===== config.mk =====
export PLATFORM = asap7
export DESIGN_NAME = lsu_ctrl
export DESIGN_NICKNAME = d
export VERILOG_FILES = /design/src/rtl/lsu_pkg.sv /design/src/rtl/lsu_align.sv /design/src/rtl/lsu_ctrl.sv
export SDC_FILE = /design/constraint.sdc
export NUM_CORES = 1
export LEC_CHECK = 0
export BUFFER_PORTS_ARGS = -buffer_cell BUFx2_ASAP7_75t_R
export CAP_MARGIN = 0
export CORE_UTILIZATION = 55
export CORNER = TC
export DETAILED_ROUTE_END_ITERATION = 12
export HOLD_SLACK_MARGIN = 10.0
export MAX_ROUTING_LAYER = M5
export PLACE_DENSITY = 0.82
export SLEW_MARGIN = 0
export SYNTH_ARGS = -nofsm -noshare
export SYNTH_HDL_FRONTEND = slang
export SYNTH_SLANG_ARGS = --single-unit

===== constraint.sdc =====
# times in ps, capacitances in fF
create_clock -name clk -period 300 [get_ports clk]
set_input_delay 15 -clock clk [delete_from_list [all_inputs] [get_ports clk]]
set_output_delay 15 -clock clk [all_outputs]
set_load 2 [all_outputs]

===== src/rtl/lsu_pkg.sv =====
// Shared definitions for the load/store sequencer.
// Holds the access-size encodings, the controller state type, and the
// alignment/legality check used when a request is accepted.
package lsu_pkg;

    localparam logic [1:0] SZ_B = 2'b00;
    localparam logic [1:0] SZ_H = 2'b01;
    localparam logic [1:0] SZ_W = 2'b10;

    typedef enum logic [2:0] {
        ST_IDLE,
        ST_LOAD,
        ST_RMW_RD,
        ST_WRITE,
        ST_RESP
    } state_e;

    // Returns 1 when the access cannot be performed: a half on an odd address,
    // a word that is not 4-byte aligned, or the reserved size encoding.
    function automatic logic access_bad(input logic [1:0] size, input logic [1:0] lo);
        logic bad;
        case (size)
            SZ_B:    bad = 1'b0;
            SZ_H:    bad = lo[0];
            SZ_W:    bad = (lo != 2'b00);
            default: bad = 1'b1;
        endcase
        return bad;
    endfunction

endpackage


===== src/rtl/lsu_align.sv =====
// Lane steering between a 32-bit little-endian memory word and a request.
//   mem_word_i  word read from memory
//   addr_lo_i   byte offset within the word
//   size_i      access size (byte/half/word)
//   uns_i       1 = zero-extend loads, 0 = sign-extend
//   st_data_i   right-aligned store data
//   ld_data_o   extracted and extended load value
//   st_word_o   memory word with the addressed byte/half replaced
module lsu_align
    import lsu_pkg::*;
(
    input  logic [31:0] mem_word_i,
    input  logic [1:0]  addr_lo_i,
    input  logic [1:0]  size_i,
    input  logic        uns_i,
    input  logic [31:0] st_data_i,
    output logic [31:0] ld_data_o,
    output logic [31:0] st_word_o
);

    logic [31:0] shifted;
    logic [7:0]  lane_b;
    logic [15:0] lane_h;

    assign shifted = mem_word_i >> {addr_lo_i, 3'b000};
    assign lane_b  = shifted[7:0];
    assign lane_h  = addr_lo_i[1] ? mem_word_i[31:16] : mem_word_i[15:0];

    always_comb begin
        ld_data_o = mem_word_i;
        case (size_i)
            SZ_B:    ld_data_o = {{24{lane_b[7] & ~uns_i}}, lane_b};
            SZ_H:    ld_data_o = {{16{lane_h[15] & ~uns_i}}, lane_h};
            default: ld_data_o = mem_word_i;
        endcase
    end

    always_comb begin
        st_word_o = mem_word_i;
        case (size_i)
            SZ_B:    st_word_o[{addr_lo_i, 3'b000} +: 8] = st_data_i[7:0];
            SZ_H: begin
                if (addr_lo_i[1]) st_word_o[31:16] = st_data_i[15:0];
                else              st_word_o[15:0]  = st_data_i[15:0];
            end
            default: st_word_o = st_data_i;
        endcase
    end

endmodule


===== src/rtl/lsu_ctrl.sv =====
// Load/store sequencer in front of a 32-bit word memory.
// Accepts byte/half/word loads and stores on a valid/ready handshake, issues
// word-aligned memory reads/writes (read-modify-write for sub-word stores)
// and returns extended load data or an error flag on a held response.
//   clk, rst_n                          clock, async active-low reset
//   req_valid/req_ready                 request handshake
//   req_write/size/unsigned/addr/wdata  request fields
//   rsp_valid/rsp_ready                 response handshake
//   rsp_rdata, rsp_err                  load result, misalign/illegal flag
//   mem_addr/wdata/read/write/rdata     word memory interface
//
// state     | meaning
// ----------+-----------------------------------------------
// ST_IDLE   | ready for a request
// ST_LOAD   | memory read, capture extended lane
// ST_RMW_RD | memory read, merge sub-word store data
// ST_WRITE  | one-cycle memory write of the buffered word
// ST_RESP   | response held until rsp_ready
module lsu_ctrl
    import lsu_pkg::*;
#(
    parameter int ADDR_W = 32,
    parameter int SIZE_W = 2
) (
    input  logic              clk,
    input  logic              rst_n,
    input  logic              req_valid,
    output logic              req_ready,
    input  logic              req_write,
    input  logic [SIZE_W-1:0] req_size,
    input  logic              req_unsigned,
    input  logic [ADDR_W-1:0] req_addr,
    input  logic [31:0]       req_wdata,
    output logic              rsp_valid,
    input  logic              rsp_ready,
    output logic [31:0]       rsp_rdata,
    output logic              rsp_err,
    output logic [ADDR_W-1:0] mem_addr,
    output logic [31:0]       mem_wdata,
    output logic              mem_read,
    output logic              mem_write,
    input  logic [31:0]       mem_rdata
);

    state_e            state_q, state_d;
    logic              write_q, write_d;
    logic [1:0]        size_q, size_d;
    logic              uns_q, uns_d;
    logic [ADDR_W-1:0] addr_q, addr_d;
    logic [31:0]       wdata_q, wdata_d;
    logic [31:0]       wbuf_q, wbuf_d;
    logic [31:0]       rdata_q, rdata_d;
    logic              err_q, err_d;

    logic [31:0]       ld_data;
    logic [31:0]       st_word;

    lsu_align u_align (
        .mem_word_i (mem_rdata),
        .addr_lo_i  (addr_q[1:0]),
        .size_i     (size_q),
        .uns_i      (uns_q),
        .st_data_i  (wdata_q),
        .ld_data_o  (ld_data),
        .st_word_o  (st_word)
    );

    always_ff @(posedge clk or negedge rst_n) begin
        if (!rst_n) begin
            state_q <= ST_IDLE;
            write_q <= 1'b0;
            size_q  <= 2'b00;
            uns_q   <= 1'b0;
            addr_q  <= '0;
            wdata_q <= '0;
            wbuf_q  <= '0;
            rdata_q <= '0;
            err_q   <= 1'b0;
        end else begin
            state_q <= state_d;
            write_q <= write_d;
            size_q  <= size_d;
            uns_q   <= uns_d;
            addr_q  <= addr_d;
            wdata_q <= wdata_d;
            wbuf_q  <= wbuf_d;
            rdata_q <= rdata_d;
            err_q   <= err_d;
        end
    end

    always_comb begin
        state_d = state_q;
        write_d = write_q;
        size_d  = size_q;
        uns_d   = uns_q;
        addr_d  = addr_q;
        wdata_d = wdata_q;
        wbuf_d  = wbuf_q;
        rdata_d = rdata_q;
        err_d   = err_q;

        case (state_q)
            ST_IDLE: begin
                if (req_valid) begin
                    write_d = req_write;
                    size_d  = req_size;
                    uns_d   = req_unsigned;
                    addr_d  = req_addr;
                    wdata_d = req_wdata;
                    rdata_d = '0;
                    err_d   = 1'b0;
                    if (access_bad(req_size, req_addr[1:0])) begin
                        err_d   = 1'b1;
                        state_d = ST_RESP;
                    end else if (!req_write) begin
                        state_d = ST_LOAD;
                    end else if (req_size == SZ_W) begin
                        wbuf_d  = req_wdata;
                        state_d = ST_WRITE;
                    end else begin
                        state_d = ST_RMW_RD;
                    end
                end
            end
            ST_LOAD: begin
                rdata_d = ld_data;
                state_d = ST_RESP;
            end
            ST_RMW_RD: begin
                wbuf_d  = st_word;
                state_d = ST_WRITE;
            end
            ST_WRITE: begin
                state_d = ST_RESP;
            end
            ST_RESP: begin
                if (rsp_ready) state_d = ST_IDLE;
            end
            default: state_d = ST_IDLE;
        endcase
    end

    // Strobes decode from the state register only, so reset removes them
    // asynchronously along with the state.
    assign req_ready = (state_q == ST_IDLE);
    assign rsp_valid = (state_q == ST_RESP);
    assign mem_read  = (state_q == ST_LOAD) || (state_q == ST_RMW_RD);
    assign mem_write = (state_q == ST_WRITE);
    assign mem_addr  = {addr_q[ADDR_W-1:2], 2'b00};
    assign mem_wdata = wbuf_q;
    assign rsp_rdata = rdata_q;
    assign rsp_err   = err_q;

endmodule


-- Yosys cells after proc, flatten, opt, wreduce, memory -nomap -nowiden
Cells that the tools add are included.
- output and inout bits: 101
- register bits: 135
- reduce and logical (&&, ||, !) cells: 12
- shift operators: 3
- mux-type cells: 23
- add/sub/neg operators: 1
- equality and inequality tests: 12
- bitwise operators: 3
- operator list (kind ; count):
    $pmux 32 s2 ; 4
    $mux 32 ; 5
    $mux 16 ; 3
    $bwmux 32 ; 1
    $shift 8x7->32 const A ; 1
    $shiftx 8x7->32 ; 1
    $shr 32x5->8 ; 1
    $pmux 3 s4 ; 1
    $mux 3 ; 3
    $neg 5->7 ; 1
    $eq 3x2->1 const B ; 2
    $ne 2x1->1 const B ; 3
    $reduce_and 2->1 ; 3
    $reduce_bool 2->1 ; 3
    $reduce_and 5->1 ; 1
    $eq 2x1->1 const B ; 2
    $logic_not 2->1 ; 2
    $mux 1 ; 4
    $ne 2x2->1 const B ; 2
    $eq 3x1->1 const B ; 1
    $eq 3x3->1 const B ; 1
    $logic_not 3->1 ; 1
    $pmux 1 s3 ; 1
    $and 1x1->1 ; 2
    5 further kinds ; 5

-- Longest topological paths before layout
- word-level depth: 7
- mapped depth: 8

-- Modules after synthesis
From an unflattened synthesis, not the netlist that was laid out.
- cells, all modules: 878
- area total of the unflattened synthesis: 117.719 um^2
- modules (own cells, without submodules) (module ; cells each ; times used ; area each (um^2)):
    lsu_ctrl ; 675 ; 1 ; 96.520
    lsu_align ; 203 ; 1 ; 21.199

-- Least setup slack after synthesis
OpenSTA, ideal clock, no wires.
- path type: reg-to-reg
- start point: reg state_q[1]
- end point: reg rdata_q[21], in the netlist rsp_rdata[21]
- path buffers: 1
- arrival: 247.2 ps
- setup slack: 32.4 ps
- period minus slack after synthesis: 267.6 ps
- data required time: 279.5 ps
- stages on the path, launching flop included: 7
- cell sequence: DFFASRHQNx1 > INVx1 > OR3x1 > OR3x1 > AOI21x1 > BUFx3 > AO221x2
- longest elaborated chain between the ends: 3
- elaborated cells between the ends (all ways): 6
- classes of those cells: eq/ne: 2; mux: 1; reduce/logical: 3
- RTL lines (element ; RTL line ; RTL):
    from (decl) ; lsu_ctrl.sv:45 ; state_e state_q, state_d;
    from (signal assigned) ; lsu_ctrl.sv:80 ; state_q <= state_d;
    $eq 3x1->1 / $logic_not 3->1 (equally long branches) ; - ;
    $reduce_bool 2->1 (no source line) / $ne 2x2->1 (equally long branches) ; - ;
    $reduce_and 2->1 (no source line) ; - ;
    to (signal assigned) ; lsu_ctrl.sv:87 ; rdata_q <= rdata_d;
    to (decl) ; lsu_ctrl.sv:52 ; logic [31:0] rdata_q, rdata_d;
Parallel ways exist; a longest one is shown, timed or not.
A chain may end at the register's enable or synchronous reset.

-- Worst setup path after layout
- start point: reg state_q[2]
- end point: reg addr_q[19]
- longest elaborated chain between the ends: 2
- RTL lines (element ; RTL line ; RTL):
    $logic_not 3->1 ; - ;
    $reduce_and 2->1 (no source line) ; - ;
    to (signal assigned) ; lsu_ctrl.sv:84 ; addr_q <= addr_d;
    to (decl) ; lsu_ctrl.sv:49 ; logic [ADDR_W-1:0] addr_q, addr_d;
Every way passes these cells.

==> results by group <==
Final layout
  • Nets: between 1500 and 2000
  • Commonest cells after routing, fill and taps aside: 580 x BUFx2, 135 x DFFASRHQNx1, 135 x TIEHIx1
  • Fillers: 689
  • Final non-filler cell total: 1659
  • Diodes inserted: 0
  • P&R area growth vs syn: 50.0%
  • Commonest non-fill, non-tap cell in the layout: BUFx2
  • Ratio of cells with drive above 1 in the final layout: 0.510
  • Final Cell Area: 169 sq um
  • Layout Utilization: 0.847

Worst setup path
  • Crit path max-delay family: buffers and inverters
  • Worst setup path endpoint: addr_q[19]
  • Slowest CP cell: DFFASRHQNx1
  • Buf/Inv on CP: 3
  • R2r setup slk: -19 ps
  • Worst reg-to-reg path cell count: 7
  • Critical Path AT: approximately 390 ps
  • Data required time of the critical path: 366 ps
  • CP startpoint: state_q[2]
  • Critical Path Stages: 7
  • CP peak stage delay: 71 ps
  • Reg2reg start: state_q[2]
  • Crit path kind: reg2reg
  • Worst Setup Start Kind: flip-flop
  • Reg-to-Reg End: addr_q[19]
  • CP max FO: 68
  • Critical Path End Type: flip-flop
  • Crit-path cells: BUFx3 -> NAND3x2 -> INVx3 -> AND2x6 -> BUFx24 -> NOR2x1 -> AO21x1

Placed design
  • Setup WS pre-CTS: -0.436 ps
  • PortBufs: between 200 and 250
  • Post-DP HPWL: around 2100 um
  • Dpl cell area: 133 sq um
  • Dpl cells: ~1200
  • Final GP Congestion: around 0.66

STA
  • Fin crit share: 1.06
  • Final setup viols: 47
  • Hold WS: between 10 and 15 ps
  • Setup TNS: -324 ps
  • Worst Tran Pin Value: 167 ps
  • Achievable Freq: 3130 MHz
  • Final worst setup slack: -19.5 ps
  • Max-slew violations: 0
  • Final Hold Vio Count: 0
  • Worst slew margin: 0.478
  • Setup Skew: 6.52 ps
  • Tmin final: 319 ps

Power
  • Net Sw Frac: 0.412
  • P_leak: 128 nW
  • Int Power: 2.22 mW
  • Power Dens Cells: 22300 mW/mm^2
  • P_sw: 1.56 mW
  • Worst VDD drop: 0.00816 V
  • Clock power share: 0.147
  • Flop pwr share: 0.278
  • Gate power share: 0.575
  • Power Total: between 3 and 4 mW

Drt
  • Routed wl M4: 708 um
  • M2 WL: roughly 1000 um
  • DR vias/cell: 7.39
  • Routed Antenna Nets: 0
  • Routed length per instance: approximately 2.5 um
  • Via count: about 12000
  • DRC: 0
  • DRT Wirelength: 4110 um
  • Drt pass-1 iters: 4
  • Routed length on M3: 2030 um
  • Initial DRC count: 461

CTS
  • Root Buffer: BUFx4
  • Latest clock arrival within the worst-skew pair: 87 ps
  • CTS Buf Count: 17
  • CTS tree: done
  • Reg clk slew, reported paths: between 15 and 20 ps
  • CTS Buffer Depth: 2
  • Clk sinks: 135
  • H-tree level count: 4

Outcome
  • Failing checks: setup timing
  • Outcome: finished with violations

Global routing
  • Total global-route track usage: 0.197
  • Gr ovfl total: 0
  • Vias in the first global route: 9833
  • First-pass GRT wire length: 5100 um
  • Pin count of the biggest net entering global routing: 69

Worst hold path
  • Hold Crit Class: in2reg

Yosys
  • Cell variety after synth: 33
  • Mapped Avg Cell Area: 0.135 sq um
  • FF+latch count, synth: 135
  • Syn Inst Count: 838
  • Synth warnings: 1
  • Sequential area share after synthesis: 0.453
  • Mapped Area: 113 sq um

Die
  • Cell Rows: 52
  • Initial core utilization: 0.564
  • Die height: around 16 um
  • Placeable Area: 200 sq um
  • Die width: approximately 16 um
  • Die footprint: 267 sq um
  • IO Pins: 205

Run
  • Max Cap Violations: 0
routing by layer:
layer / up-vias / global-route usage / share of wire
M7: - / - / 0
M6: 0 / - / 0
M5: 0 / 0.0522 / 0.079
M4: 332 / 0.0528 / 0.17
M3: 1614 / 0.309 / 0.49
M2: 6214 / 0.329 / 0.25
M1: 4092 / - / -
layout make-up:
type                            instances  area (sq um)  share of cell area
Clock buffer                           24          4.55              0.0268
Clock inverter                          8         0.729             0.00430
Inverter                              137          6.09              0.0360
Multi-Input combinational cell        477          48.8               0.288
Sequential cell                       135          51.2               0.302
Tap cell                              104          3.03              0.0179
Tie cell                              137          5.99              0.0354
Timing Repair Buffer                  637          49.1               0.290
cell usage after synthesis, drive strengths merged:
cell         n  share of area
NAND3        1         0.0026
AND2        30          0.024
OAI21       17          0.018
OR3         17          0.013
OAI22        1         0.0013
OA21        39          0.035
OR4          2         0.0018
BUF         90          0.066
INV        137          0.054
NOR2        69          0.053
OA211       11          0.011
AND3        14          0.011
AOI211       1         0.0015
DFFASRHQN  135           0.45
AO221       23          0.031
AO222       14          0.022
AO22         9          0.011
AO21       113          0.088
TIEHI        1        0.00039
AO32        31          0.032
OR2         10         0.0077
TIELO        1        0.00039
NAND2       37          0.029
AND4        17          0.015
AOI21       18          0.019
worst register-to-register path: cells and delay by family, from the launching register on:
family	cells	stage delay [ps]
compound gates	1	25
simple gates	3	115
buf+inv	3	87
flops	1	71
sequential cells by signal, summed over array words and instances, names as in the netlist:
register   cells
addr_q        32
mem_wdata     32
rsp_rdata     32
wdata_q       32
state_q        3
size_q         2
rsp_err        1
uns_q          1
worst min path at each step:
stage | cells after the start | end | slack (ps) | from
floorplan | 0 | addr_q[0] | -6 | rst_n
CTS | 4 | addr_q[30] | -20 | req_addr[30]
global placement | 1 | rsp_rdata[16] | 37 | rst_n
finish | 6 | rsp_rdata[10] | 13 | req_valid
detailed placement | 1 | rsp_rdata[16] | 38 | rst_n
global route | 5 | rsp_rdata[18] | 12 | mem_rdata[18]
cells by family after synthesis:
group	synth area share
DFF	0.453
other	0.000775
buffers and inverters	0.119
AOI/OAI and AO/OA	0.268
and+or+nand+nor	0.158
power groups by stage:
stage	clock network, mW	logic, mW	registers (mW)
after floorplan	0	1.52	1.02
after global placement	0	1.77	1.05
after detailed placement	0	1.79	1.05
after CTS	0.547	1.93	1.03
after global routing	0.567	2.22	1.06
final	0.555	2.17	1.05
timing repair:
item                       in CTS  in global routing
gates resized for setup         3                 17
hold endpoints to repair      209                 79
hold buffers                  252                124
cloned                          0                  7
setup endpoints to repair      27                 89
setup buffers                   6                 22
pin swaps                       0                  7
Note: power is estimated with default switching activity, not from simulation.
